==> config.mk <==
export PLATFORM = ihp-sg13g2
export DESIGN_NAME = mips_decode_unit
export DESIGN_NICKNAME = d
export VERILOG_FILES = /design/src/rtl/mips_pkg.sv /design/src/rtl/mips_adder.sv /design/src/rtl/mips_decode_unit.sv
export SDC_FILE = /design/constraint.sdc
export NUM_CORES = 1
export LEC_CHECK = 0
export ABC_AREA = 1
export BUFFER_PORTS_ARGS = -buffer_cell sg13g2_buf_1
export CAP_MARGIN = 10
export CELL_PAD_IN_SITES_DETAIL_PLACEMENT = 1
export CELL_PAD_IN_SITES_GLOBAL_PLACEMENT = 1
export CORE_MARGIN = 20
export CORE_UTILIZATION = 24
export CTS_BUF_LIST = sg13g2_buf_8
export DETAILED_ROUTE_END_ITERATION = 8
export PLACE_DENSITY = 0.85
export SYNTH_ARGS = -nofsm -noshare
export SYNTH_HDL_FRONTEND = slang
export SYNTH_SLANG_ARGS = --single-unit
==> constraint.sdc <==
create_clock -name clk -period 4.3 [get_ports clk]
set_input_delay 0.215 -clock clk [delete_from_list [all_inputs] [get_ports clk]]
set_output_delay 0.215 -clock clk [all_outputs]
set_load 0.005 [all_outputs]
==> src/rtl/mips_pkg.sv <==
// Shared MIPS decode constants and the control bundle type.
// Opcodes, funct codes, ULA op codes, alu_op codes, control vector.
package mips_pkg;

  localparam logic [5:0] OP_RTYPE = 6'b000000;
  localparam logic [5:0] OP_LW    = 6'b100011;
  localparam logic [5:0] OP_SW    = 6'b101011;
  localparam logic [5:0] OP_BEQ   = 6'b000100;
  localparam logic [5:0] OP_ADDI  = 6'b001000;
  localparam logic [5:0] OP_J     = 6'b000010;

  localparam logic [5:0] FN_ADD = 6'b100000;
  localparam logic [5:0] FN_SUB = 6'b100010;
  localparam logic [5:0] FN_AND = 6'b100100;
  localparam logic [5:0] FN_OR  = 6'b100101;
  localparam logic [5:0] FN_NOR = 6'b100111;
  localparam logic [5:0] FN_SLT = 6'b101010;
  localparam logic [5:0] FN_SLL = 6'b000000;
  localparam logic [5:0] FN_SRL = 6'b000010;

  localparam logic [3:0] ALU_AND = 4'b0000;
  localparam logic [3:0] ALU_OR  = 4'b0001;
  localparam logic [3:0] ALU_ADD = 4'b0010;
  localparam logic [3:0] ALU_SUB = 4'b0110;
  localparam logic [3:0] ALU_SLT = 4'b0111;
  localparam logic [3:0] ALU_SLL = 4'b1000;
  localparam logic [3:0] ALU_SRL = 4'b1001;
  localparam logic [3:0] ALU_NOR = 4'b1100;

  localparam logic [1:0] AOP_ADD   = 2'b00;
  localparam logic [1:0] AOP_SUB   = 2'b01;
  localparam logic [1:0] AOP_FUNCT = 2'b10;

  typedef struct packed {
    logic       wreg;
    logic       wrt_rd;
    logic       alusrc;
    logic [1:0] alu_op;
    logic       rmem;
    logic       wmem;
    logic       br;
    logic       pcbr;
    logic       bj;
    logic       regsrc;
  } ctrl_t;

  localparam ctrl_t CTRL_SAFE  = ctrl_t'(11'b0_0_0_00_0_0_0_0_1_1);
  localparam ctrl_t CTRL_RTYPE = ctrl_t'(11'b1_1_0_10_0_0_0_0_1_1);
  localparam ctrl_t CTRL_LW    = ctrl_t'(11'b1_0_1_00_1_0_0_0_1_0);
  localparam ctrl_t CTRL_SW    = ctrl_t'(11'b0_0_1_00_0_1_0_0_1_1);
  localparam ctrl_t CTRL_BEQ   = ctrl_t'(11'b0_0_0_01_0_0_1_1_1_1);
  localparam ctrl_t CTRL_ADDI  = ctrl_t'(11'b1_0_1_00_0_0_0_0_1_1);
  localparam ctrl_t CTRL_J     = ctrl_t'(11'b0_0_0_00_0_0_0_0_0_1);

endpackage

==> src/rtl/mips_adder.sv <==
// Combinational wrap-around adder: sum = a + b mod 2^DATA_WIDTH.
// Ports: a, b (operands), sum (result, no carry out).
module mips_adder #(
  parameter int DATA_WIDTH = 32
) (
  input  logic [DATA_WIDTH-1:0] a,
  input  logic [DATA_WIDTH-1:0] b,
  output logic [DATA_WIDTH-1:0] sum
);

  assign sum = a + b;

endmodule

==> src/rtl/mips_decode_unit.sv <==
// Single-cycle MIPS control decode, ULA op select, PC+4 and sticky illegal flag.
// Ports: clk, nrst (async, active-high), opcode, funct, pc -> strobes, alu_control, pc_plus4, illegal_op.
module mips_decode_unit
  import mips_pkg::*;
#(
  parameter int DATA_WIDTH = 32
) (
  input  logic                  clk,
  input  logic                  nrst,
  input  logic [5:0]            opcode,
  input  logic [5:0]            funct,
  input  logic [DATA_WIDTH-1:0] pc,
  output logic [DATA_WIDTH-1:0] pc_plus4,
  output logic                  branch,
  output logic                  read_mem,
  output logic                  write_mem,
  output logic                  write_reg,
  output logic                  mux_write_rt_rd,
  output logic                  mux_alu_src_reg_imm,
  output logic [1:0]            alu_op,
  output logic                  mux_branch_jump,
  output logic                  mux_pc_branch,
  output logic                  mux_reg_src_alu_mem,
  output logic [3:0]            alu_control,
  output logic                  illegal_op
);

  localparam logic [DATA_WIDTH-1:0] FOUR = DATA_WIDTH'(4);

  ctrl_t dec;
  ctrl_t ctrl;
  logic  known;

  mips_adder #(
    .DATA_WIDTH(DATA_WIDTH)
  ) u_pc_add (
    .a  (pc),
    .b  (FOUR),
    .sum(pc_plus4)
  );

  always_comb begin
    dec   = CTRL_SAFE;
    known = 1'b1;
    unique case (1'b1)
      (opcode == OP_RTYPE): dec = CTRL_RTYPE;
      (opcode == OP_LW):    dec = CTRL_LW;
      (opcode == OP_SW):    dec = CTRL_SW;
      (opcode == OP_BEQ):   dec = CTRL_BEQ;
      (opcode == OP_ADDI):  dec = CTRL_ADDI;
      (opcode == OP_J):     dec = CTRL_J;
      default: begin
        dec   = CTRL_SAFE;
        known = 1'b0;
      end
    endcase
  end

  // Reset overrides decode without waiting for a clock.
  assign ctrl = nrst ? CTRL_SAFE : dec;

  assign write_reg           = ctrl.wreg;
  assign mux_write_rt_rd     = ctrl.wrt_rd;
  assign mux_alu_src_reg_imm = ctrl.alusrc;
  assign alu_op              = ctrl.alu_op;
  assign read_mem            = ctrl.rmem;
  assign write_mem           = ctrl.wmem;
  assign branch              = ctrl.br;
  assign mux_pc_branch       = ctrl.pcbr;
  assign mux_branch_jump     = ctrl.bj;
  assign mux_reg_src_alu_mem = ctrl.regsrc;

  always_comb begin
    alu_control = ALU_ADD;
    unique case (ctrl.alu_op)
      AOP_ADD: alu_control = ALU_ADD;
      AOP_SUB: alu_control = ALU_SUB;
      AOP_FUNCT: begin
        unique case (funct)
          FN_ADD:  alu_control = ALU_ADD;
          FN_SUB:  alu_control = ALU_SUB;
          FN_AND:  alu_control = ALU_AND;
          FN_OR:   alu_control = ALU_OR;
          FN_NOR:  alu_control = ALU_NOR;
          FN_SLT:  alu_control = ALU_SLT;
          FN_SLL:  alu_control = ALU_SLL;
          FN_SRL:  alu_control = ALU_SRL;
          default: alu_control = ALU_ADD;
        endcase
      end
      default: alu_control = ALU_ADD;
    endcase
  end

  always_ff @(posedge clk or posedge nrst) begin
    if (nrst) begin
      illegal_op <= 1'b0;
    end else if (!known) begin
      illegal_op <= 1'b1;
    end
  end

endmodule

Word level (Yosys, flattened, before mapping) --
Index checks and enable logic that the tools add are counted.
Storage, ports and cells: output and inout bits 48, word-level logic and storage cells 23, register bits 1, bits of input ports 46
Cells by class: reduce and logical (&&, ||, !) cells 3, mux-type cells 5, equality and inequality tests 13, $add $sub $neg 1
Operator list (count):
- 11-bit one-hot mux with 6 select lines | 1
- 6-bit equality test (second input constant) | 7
- 32-bit by 3-bit adder with 32-bit output (second input constant) | 1
- 4-bit one-hot mux with 7 select lines | 1
- 6-bit by 2-bit equality test with 1-bit output (second input constant) | 2
- 6-bit logical NOT | 2
- 11-bit 2-to-1 mux | 1
- 4-bit one-hot mux with 2 select lines | 1
- 6-bit by 3-bit equality test with 1-bit output (second input constant) | 1
- 6-bit by 4-bit equality test with 1-bit output (second input constant) | 1
- 6-bit OR reduction | 1
- 2-bit by 1-bit equality test with 1-bit output (second input constant) | 1
- 2-bit equality test (second input constant) | 1
- 1-bit 2-to-1 mux | 1

Logic depth before layout (Yosys ltp) --
Gate-level depths: netlist (run 1).
depth in word-level cells 5, depth in mapped cells 11, gate-level depth less buffers 11

Cells and area by module --
A second synthesis (run 1) with hierarchy kept.
Second synthesis, totals: cells, all modules 346, area total of the unflattened synthesis 3040.9 um^2
Modules (own cells, without submodules):
- mips_adder | instances 1, sequential area each 0.0 um^2, area each 2456.7 um^2, cells each 279
- mips_decode_unit | instances 1, sequential area each 49.0 um^2, area each 584.2 um^2, cells each 67

Least setup slack after synthesis (run 1) --
OpenSTA, ideal clock, no wires.
kind in2out, start input port pc[3], end output port pc_plus4[31], arrival 1.752 ns, path buffers 0, required time 4.085 ns, cell stages on the path 11, setup slack 2.333 ns, cells stage by stage nand2_2 nor3_2 nand4_1 nor3_2 nand4_1 nor3_2 nand3_1 nor2_2 nand3_1 nand2_1 nand2_1
Between the ends: cells in the longest elaborated chain, start to end 1
RTL lines:
- from (decl) | line mips_decode_unit.sv:12 | input logic [DATA_WIDTH-1:0] pc,
- 32-bit by 3-bit adder with 32-bit output | line mips_adder.sv:11 | assign sum = a + b;
- to (decl) | line mips_decode_unit.sv:13 | output logic [DATA_WIDTH-1:0] pc_plus4,
Every way passes these cells.

Worst setup path in the final report (run 1) --
start input port pc[2], end output port pc_plus4[29]
Same word-level chain as after synthesis.

==> results of run 1 <==
## worst min path at each step
| stage | startpoint | slack (ns) | depth (start not counted) | end |
|---|---|---|---|---|
| 2_1_floorplan | illegal_op | 0.27 | 1 | illegal_op |
| 3_3_place_gp | illegal_op | 0.27 | 1 | illegal_op |
| 3_5_place_dp | illegal_op | 0.28 | 1 | illegal_op |
| 4_1_cts | illegal_op | 0.28 | 1 | illegal_op |
| 5_1_grt | illegal_op | 0.30 | 1 | illegal_op |
| 6_report | illegal_op | 0.28 | 1 | illegal_op |
## layout by cell type, fill, tap and decap left out, types with 5 or more instances in the layout
master / count
xor2_1: 6
xnor2_1: 8
a21oi_1: 14
inv_1: 27
o21ai_1: 5
nand2_1: 12
nand3_1: 10
nor3_1: 5
buf_1: 89
nor2_1: 18
nor2b_1: 7
## power by group through the flow
stage,sequential (mW),clock (mW),combinational [mW]
after floorplan,0.0113,0,0.0158
after global routing,0.0113,0,0.0454
after global placement,0.0113,0,0.0399
after CTS,0.0113,0,0.0407
after detailed placement,0.0113,0,0.0405
## layout make-up
type / count / area (um2) / share of cell area (%)
Inverter: 27 / 147.0 / 7.864
Sequential cell: 1 / 48.99 / 2.621
Multi-Input combinational cell: 105 / 1027 / 54.95
Timing Repair Buffer: 89 / 645.9 / 34.56
## through the flow
step,area [um2],hold slack (ns),util [%]
floorplan,1259,0.2709,-
CTS,1869,0.2803,38.15
global route,1869,0.3021,38.15
detailed placement,1869,0.2796,38.15
finish,1869,0.2776,38.15
global placement,1869,0.2724,38.15
## cells by family (layout without fill, tap and decap cells)
kind of cell / after synthesis / after routing / synth area share, %
DFF: 1 / 1 / 3.891
xor gates and xnor gates: 14 / 14 / 16.14
buffers and inverters: 32 / 116 / 14.55
AOI/OAI and AO/OA: 20 / 20 / 14.55
and+or+nand+nor: 71 / 71 / 50.87
## metal layers
layer	GRT usage, %	up-vias
Metal1	-	604
Metal2	14.70	456
Metal3	8.050	10
Metal4	0	0
Metal5	0	-
==> impl_metrics.py, run 1 <==
metrics = {
    "pwr": {
        "p_comb_share_pct": 77.7,
        "p_int_mw": 0.02921,
        "power_leader": "combinational cells",
        "seq_power_share_pct": 22.1,
        "p_sw_mw": 0.02195,
        "p_leak_nw": 167.6,
        "p_sw_share_pct": 42.77,
        "powerDensity_nw_per_um2": 27.46,
        "sequentialPower_mw": 0.0113,
        "max-vdd-ir-drop_uv": 171.9,
        "p_total_mw": 0.05133,
        "combinationalPower_mw": 0.0399,
    },
    "global_route": {
        "grt-ovfl-total": 0,
        "grtUsageTotal_pct": 5.468,
        "antenna_found_initial": 0,
        "grt_start_max_net_pins": 7,
        "grt_pass1_vias": 1199,
        "grt_pass1_wl_um": 7783,
    },
    "logic_synthesis": {
        "synthFlopType": "dfrbpq_1",
        "avgSynthCellArea_um2": 9.125,
        "ys_seq_area_share_pct": 3.891,
        "ys_seq_elements": 1,
        "synth_cell_type_count": 21,
        "netlist_area_um2": 1259,
        "synth_common_cells": "inv_1 (27), nor2_1 (18), a21oi_1 (14), nand2_1 (12), nand3_1 (10)",
        "synth_top_cell_by_area": "inv_1",
        "synth_nets": 184,
        "synthTopCellsByArea": "inv_1 (12%), nor2_1 (10%), a21oi_1 (10%), xnor2_1 (9.2%), nand3_1 (7.2%)",
        "synth_most_common_cell": "inv_1",
        "yosysWarnings": 1,
        "syn_inst": 138,
        "yosysTopAreaCellShare_pct": 11.67,
    },
    "critical_path": {
        "r2r-start": "illegal_op",
        "worstSetupEndpointType": "output port",
        "cp_top_family": "simple AND/OR/NAND/NOR gates",
        "cp_common_cell": "nor3_2",
        "critPathLaunchType": "primary input",
        "cp_num_buf_inv": 2,
        "critPathMaxStageDelay_ns": 0.29,
        "rr_endpoint": "illegal_op",
        "r2r_slack_ns": 3.94,
        "path_max_fanout": 6,
        "timing.critical_path.from": "pc[2]",
        "r2r_cells": 1,
        "crit_chain": "buf_1 > nand2_2 > nor3_2 > nand4_1 > nor3_2 > nand4_1 > nor3_2 > nand3_1 > nor2_2 > nand2b_1 > a21oi_1 > buf_1",
        "crit_slowest_cell": "nand4_1",
        "worstPathArrival_ns": 2.28,
        "crit_cells": 12,
        "required_ns": 4.09,
        "worst-setup-path-type": "in2out",
        "critPathCapture": "pc_plus4[29]",
    },
    "routing": {
        "post_drt_wl_per_cell_um": 22.89,
        "wl_metal3_um": 2079,
        "highest_layer": "Metal4",
        "firstDrtPassIters": 4,
        "route.vias.total": 1070,
        "wl_metal2_um": 2915,
        "drc": 0,
        "postRouteAntennaNets": 0,
        "dr_wl_metal4_um": 86,
        "drt_iter0_drc": 33,
        "routed_wl_um": 5081,
        "via_per_inst": 4.820,
    },
    "run": {
        "maxCapViolations": 0,
    },
    "final_layout": {
        "layout-drive-gt1-share_pct": 2.703,
        "top_register": "illegal_op",
        "fillCellCount": 439,
        "areaGrowthSynthToFinish_pct": 48.41,
        "n_antenna_cell": 0,
        "largest_reg_flops": 1,
        "final_nets": 270,
        "stdcell_count": 222,
        "top_regs": "illegal_op (1)",
    },
    "status": {
        "status": "finished clean",
    },
    "timing": {
        "timing.final.crit_share_pct": 58.08,
        "rsz0062_at_grt": "false",
        "tightest_slew_ns": 0.2652,
        "finalSetupViolCount": 0,
        "drv_fanout": 0,
        "worst_slack_ns": 1.803,
        "skew_ns": 0,
        "fin_tns_setup_ns": 0,
        "layout_min_cycle_time_ns": 2.497,
        "drv_slew": 0,
        "fmax_ghz": 0.4004,
        "hold_viol_final": 0,
        "maxSlewHeadroom_pct": 89.42,
    },
    "clock_tree": {
        "cts_setup_buffers": 0,
        "cts_resized": 0,
        "clock_latency_ns": 0,
        "clk_pin_slew_worst_paths_ns": 0,
        "hold_buffers": 0,
    },
    "floorplanning": {
        "num_rows": 18,
        "die_area_um2": 12640,
        "io_pins": 94,
        "tapCellCount": 0,
        "initial_core_util_pct": 25.70,
        "die-width_um": 112.4,
        "coreArea_um2": 4899,
        "fp.dieH_um": 112.4,
    },
    "placement": {
        "io_buffers": 89,
        "dp_slack_ns": 1.793,
        "gp_congestion": 0.5889,
        "dpl.hpwl_um": 4869,
        "dp_cells": 222,
    },
    "min_path": {
        "min_path_type": "reg2reg",
    },
}
Note: power is estimated with default switching activity, not from simulation.
==> run 2, diff against run 1 <==
--- a/config.mk
+++ b/config.mk
@@ -5,16 +5,16 @@
 export SDC_FILE = /design/constraint.sdc
 export NUM_CORES = 1
 export LEC_CHECK = 0
-export ABC_AREA = 1
+export ABC_AREA = 0
 export BUFFER_PORTS_ARGS = -buffer_cell sg13g2_buf_1
 export CAP_MARGIN = 10
 export CELL_PAD_IN_SITES_DETAIL_PLACEMENT = 1
 export CELL_PAD_IN_SITES_GLOBAL_PLACEMENT = 1
 export CORE_MARGIN = 20
-export CORE_UTILIZATION = 24
+export CORE_UTILIZATION = 25
 export CTS_BUF_LIST = sg13g2_buf_8
 export DETAILED_ROUTE_END_ITERATION = 8
-export PLACE_DENSITY = 0.85
+export PLACE_DENSITY = 0.8
 export SYNTH_ARGS = -nofsm -noshare
 export SYNTH_HDL_FRONTEND = slang
 export SYNTH_SLANG_ARGS = --single-unit
==> constraint.sdc (replaced) <==
create_clock -name clk -period 2.5 [get_ports clk]
set_input_delay 0.125 -clock clk [delete_from_list [all_inputs] [get_ports clk]]
set_output_delay 0.125 -clock clk [all_outputs]
set_load 0.005 [all_outputs]
==> run 2 against run 1 <==
Sequential cell count unchanged; routed wire length increased by 2.2%; first-iteration DRC count decreased by 15%; synthesized area increased by 12%; synthesized cell count decreased by 5.1%; register-to-register slack got worse by 1.8 ns; sequential share of layout area decreased by 0.18 points; die area increased by 5.1%; core utilization decreased by 0.80 points; via count increased by 4.3%; hold slack got worse by 0.028 ns; clock skew unchanged; largest cell class unchanged; largest power group unchanged.
==> impl_metrics.py, run 2 <==
metrics = {
    "status": {
        "status": "finished clean",
    },
    "timing": {
        "drv_slew": 0,
        "skew_ns": 0,
        "fmax_ghz": 0.6487,
        "drv_fanout": 0,
        "timing.final.crit_share_pct": 61.66,
        "rsz0062_at_grt": "false",
        "whs_ns": 0.2500,
        "finalSetupViolCount": 0,
        "tightest_slew_ns": 0.3867,
        "fin_tns_setup_ns": 0,
        "layout_min_cycle_time_ns": 1.542,
        "hold_viol_final": 0,
        "maxSlewHeadroom_pct": 84.58,
    },
    "floorplanning": {
        "tapCellCount": 0,
        "io_pins": 94,
        "initial_core_util_pct": 26.32,
        "coreArea_um2": 5378,
        "die-width_um": 115.2,
        "fp.dieH_um": 115.2,
        "num_rows": 19,
        "die_area_um2": 13280,
    },
    "critical_path": {
        "worst-setup-path-type": "in2out",
        "r2r_slack_ns": 2.11,
        "required_ns": 2.38,
        "worstPathArrival_ns": 1.42,
        "path_max_fanout": 8,
        "critPathLaunchType": "primary input",
        "worstSetupEndpointType": "output port",
    },
    "placement": {
        "dpl.hpwl_um": 4812,
        "gp_congestion": 0.5720,
        "io_buffers": 89,
    },
    "pwr": {
        "sequentialPower_mw": 0.0195,
        "power_leader": "combinational cells",
        "p_comb_share_pct": 79.7,
        "p_int_mw": 0.05298,
        "max-vdd-ir-drop_uv": 492.8,
        "powerDensity_nw_per_um2": 48.10,
        "p_sw_share_pct": 44.97,
        "seq_power_share_pct": 20.2,
        "combinationalPower_mw": 0.0770,
        "p_sw_mw": 0.04345,
        "p_leak_nw": 188.9,
    },
    "run": {
        "maxCapViolations": 0,
    },
    "logic_synthesis": {
        "synthTopCellsByArea": "xnor2_1 (25%), nand3_1 (10%), nand4_1 (9.2%), nor2_1 (6.2%), nand2_1 (5.6%)",
        "syn_inst": 131,
        "synth_cell_type_count": 23,
        "ys_seq_elements": 1,
        "synth_nets": 177,
        "ys_seq_area_share_pct": 3.462,
        "yosysTopAreaCellShare_pct": 24.62,
        "synthFlopType": "dfrbpq_1",
        "avgSynthCellArea_um2": 10.80,
        "synth_top_cell_by_area": "xnor2_1",
        "synth_common_cells": "xnor2_1 (24), nand3_1 (16), nand4_1 (12), nor2_1 (12), nand2_1 (11)",
        "yosysWarnings": 1,
        "synth_most_common_cell": "xnor2_1",
        "netlist_area_um2": 1415,
    },
    "final_layout": {
        "final_common_cell": "buf_1",
        "n_antenna_cell": 0,
        "largest_reg_flops": 1,
        "final_nets": 263,
        "layout-drive-gt1-share_pct": 1.860,
        "areaGrowthSynthToFinish_pct": 41.92,
        "top_register": "illegal_op",
        "final_cell_mix": "buf_1 (90), xnor2_1 (24), nand3_1 (16)",
        "top_regs": "illegal_op (1)",
    },
    "routing": {
        "post_drt_wl_per_cell_um": 24.14,
        "firstDrtPassIters": 4,
        "via_per_inst": 5.191,
        "postRouteAntennaNets": 0,
        "routed_wl_um": 5191,
        "drc": 0,
        "drt_iter0_drc": 28,
        "route.vias.total": 1116,
    },
    "min_path": {
        "min_path_type": "in2out",
    },
    "global_route": {
        "grt_start_max_net_pins": 9,
        "grt-ovfl-total": 0,
        "grtUsageTotal_pct": 5.134,
        "antenna_found_initial": 0,
        "grt_pass1_vias": 1196,
        "grt_pass1_wl_um": 8028,
    },
    "clock_tree": {
        "clock_latency_ns": 0,
        "cts_setup_buffers": 0,
        "hold_buffers": 0,
        "cts_resized": 0,
    },
}
[run 2: cell types whose count changed in the layout (fill, tap and decap cells not counted), sizes merged, moves of 6 or more]
| cell | delta |
|---|---|
| nor2b | -6 |
| a21oi | -11 |
| xnor2 | +16 |
| nand3 | +6 |
| nand4 | +9 |
| nor2 | -7 |
| inv | -18 |
[run 2: final cells by class]
cell class                 instances  area (um2)
inverter                           9       48.99
sequential                         1       48.99
multi-input combinational        115        1257
fill                             472        3369
timing repair buffer              90       653.2
[run 2: cells by family (layout without fill, tap and decap cells)]
| kind of cell | Yosys count | in the layout | share of synthesized area, % |
|---|---|---|---|
| AOI/OAI and AO/OA | 9 | 9 | 5.769 |
| xor gates and xnor gates | 29 | 29 | 29.74 |
| buffers and inverters | 15 | 99 | 7.692 |
| DFF | 1 | 1 | 3.462 |
| and+or+nand+nor | 77 | 77 | 53.33 |
[run 2: through the flow]
step                      worst slack, ns  total power [mW]  std cells  cell area, um2  util [%]
after floorplan                     1.341           0.04838        131            1415         -
after global placement             0.9785           0.09679        215            2009     37.35
after detailed placement           0.9474           0.09748        215            2009     37.35
after CTS                          0.9433           0.09788        215            2009     37.35
after global routing               0.8369            0.1059        215            2009     37.35
final                              0.9584           0.09662        215            2009     37.35
[run 2: final timing paths]
path | from | end | depth (start not counted)
setup / recovery | pc[2] | pc_plus4[28] | 7
hold / removal | pc[0] | pc_plus4[0] | 0
setup reg to reg | illegal_op | illegal_op | 2
hold reg to reg | illegal_op | illegal_op | 2
max in group asynchronous | nrst | illegal_op | 2
min in group asynchronous | nrst | illegal_op | 2
[run 2: critical path, cell delays in order]
cell and delay, ns:
buf_1 0.10, nand4_1 0.35, nor4_2 0.28, buf_1 0.21
nand4_1 0.15, xnor2_1 0.12, buf_1 0.08
[run 2: power groups by stage]
stage | Clock [mW] | Sequential, mW | Combinational (mW)
after floorplan | 0 | 0.0195 | 0.0289
after global placement | 0 | 0.0195 | 0.0773
after detailed placement | 0 | 0.0195 | 0.0780
after CTS | 0 | 0.0195 | 0.0784
after global routing | 0 | 0.0195 | 0.0864
[run 2: metal layers]
metal	vias up	routed length, um	global-route usage (%)
Metal5	-	0	0
Metal4	0	44	0
Metal3	6	1948	7.087
Metal2	487	3198	14.44
Metal1	623	-	-
==> run 3, diff against run 2 <==
==> constraint.sdc (replaced) <==
create_clock -name clk -period 1.6 [get_ports clk]
set_input_delay 0.08 -clock clk [delete_from_list [all_inputs] [get_ports clk]]
set_output_delay 0.08 -clock clk [all_outputs]
set_load 0.005 [all_outputs]
==> run 3 against run 2 <==
Sequential cell count unchanged; routed wire length increased by 2.3%; largest power group unchanged; largest cell class unchanged; final cell count increased by 0.47%.
==> impl_metrics.py, run 3 (synthesis gave the netlist of run 2 again) <==
metrics = {
    "critical_path": {
        "rr_endpoint": "illegal_op",
        "r2r-start": "illegal_op",
        "worst-setup-path-type": "in2out",
        "r2r_slack_ns": 1.20,
        "critPathLaunchType": "primary input",
        "r2r_cells": 2,
        "path_max_fanout": 8,
        "required_ns": 1.52,
        "worstSetupEndpointType": "output port",
        "worstPathArrival_ns": 1.15,
    },
    "global_route": {
        "grt_pass1_vias": 1211,
        "metal4_usage_pct": 0,
        "antenna_found_initial": 0,
        "grt-ovfl-total": 0,
        "metal2_usage_pct": 15.68,
        "grt_pass1_wl_um": 8251,
        "grtUsageTotal_pct": 5.293,
        "grt_start_max_net_pins": 9,
        "grt.busiest_layer": "Metal2",
        "use_metal3_pct": 6.719,
    },
    "floorplanning": {
        "num_rows": 19,
        "die_area_um2": 13280,
        "tapCellCount": 0,
        "fp.dieH_um": 115.2,
        "io_pins": 94,
        "die-width_um": 115.2,
        "initial_core_util_pct": 26.32,
        "coreArea_um2": 5378,
    },
    "routing": {
        "route.vias.total": 1110,
        "post_drt_wl_per_cell_um": 24.59,
        "drc": 0,
        "postRouteAntennaNets": 0,
        "drt_iter0_drc": 33,
        "routed_wl_um": 5311,
        "via_per_inst": 5.139,
        "firstDrtPassIters": 3,
    },
    "clock_tree": {
        "hold_buffers": 0,
        "cts_resized": 0,
        "cts_setup_buffers": 0,
        "clock_latency_ns": 0,
    },
    "timing": {
        "maxSlewHeadroom_pct": 89.60,
        "fmax_ghz": 0.8105,
        "hold_viol_final": 0,
        "timing.final.crit_share_pct": 77.11,
        "skew_ns": 0,
        "drv_fanout": 0,
        "drv_slew": 0,
        "layout_min_cycle_time_ns": 1.234,
        "fin_tns_setup_ns": 0,
        "rsz0062_at_grt": "false",
        "tightest_slew_ns": 0.2608,
        "finalSetupViolCount": 0,
        "whs_ns": 0.1600,
    },
    "min_path": {
        "hold_path.startpoint": "pc[0]",
        "min_path_type": "in2out",
        "hold-path-cell-count": 0,
        "min_to": "pc_plus4[0]",
    },
    "final_layout": {
        "largest_reg_flops": 1,
        "multi_input_area_um2": 1257,
        "regArea_um2": 48.99,
        "final_common_cell": "buf_1",
        "final_cell_mix": "buf_1 (91), xnor2_1 (24), nand3_1 (16)",
        "utilization_pct": 37.48,
        "n_antenna_cell": 0,
        "layout-drive-gt1-share_pct": 1.852,
        "final_nets": 264,
        "areaGrowthSynthToFinish_pct": 42.44,
        "fillCellCount": 464,
        "top_register": "illegal_op",
        "top_regs": "illegal_op (1)",
    },
    "pwr": {
        "combinationalPower_mw": 0.122,
        "max-vdd-ir-drop_uv": 405.5,
        "p_leak_nw": 189.0,
        "power_leader": "combinational cells",
        "sequentialPower_mw": 0.0304,
        "powerDensity_nw_per_um2": 75.51,
        "p_sw_share_pct": 45.36,
        "p_sw_mw": 0.06905,
        "p_int_mw": 0.08298,
        "p_total_mw": 0.1522,
        "p_comb_share_pct": 79.9,
        "seq_power_share_pct": 20.0,
    },
    "placement": {
        "io_buffers": 89,
        "dpl.hpwl_um": 4943,
        "gp_congestion": 0.5641,
    },
    "run": {
        "maxCapViolations": 0,
    },
    "status": {
        "status": "finished clean",
    },
}
-- run 3: worst max-delay path: stages --
cell and delay, ns:
buf_1 0.09, nand4_1 0.17, nor4_2 0.25, buf_1 0.20, nand4_1 0.15, xnor2_1 0.12, buf_1 0.08
-- run 3: how the worst max path moves through the flow --
stage / start / endpoint / slack (ns) / cells after the start
6_report: pc[3] / pc_plus4[25] / 0.37 / 7
5_1_grt: pc[3] / pc_plus4[16] / 0.26 / 7
4_1_cts: pc[2] / pc_plus4[25] / 0.35 / 7
3_5_place_dp: pc[2] / pc_plus4[25] / 0.35 / 7
3_3_place_gp: pc[2] / pc_plus4[28] / 0.38 / 7
2_1_floorplan: pc[5] / pc_plus4[28] / 0.53 / 5
-- run 3: power groups by stage --
| stage | Clock, mW | Combinational [mW] | Sequential, mW |
|---|---|---|---|
| after floorplan | 0 | 0.0452 | 0.0304 |
| after global placement | 0 | 0.121 | 0.0304 |
| after detailed placement | 0 | 0.123 | 0.0304 |
| after CTS | 0 | 0.123 | 0.0304 |
| after global routing | 0 | 0.136 | 0.0304 |
-- run 3: layout make-up --
class                           instances  area share, %
Multi-Input combinational cell        115          62.38
Sequential cell                         1          2.430
Inverter                                9          2.430
Timing Repair Buffer                   91          32.76
-- run 3: metrics by stage --
step / setup WS (ns) / cell area (um2) / std cells
after floorplan: 0.5307 / 1415 / 131
after global placement: 0.3787 / 2016 / 216
after detailed placement: 0.3544 / 2016 / 216
after CTS: 0.3516 / 2016 / 216
after global routing: 0.2598 / 2016 / 216
final: 0.3662 / 2016 / 216
-- run 3: metal layers --
metal / part of all wire, % / vias up / wire length (um)
Metal1: - / 624 / -
Metal5: 0 / - / 0
Metal4: 0 / 0 / 0
Metal2: 64 / 486 / 3392
Metal3: 36 / 0 / 1919
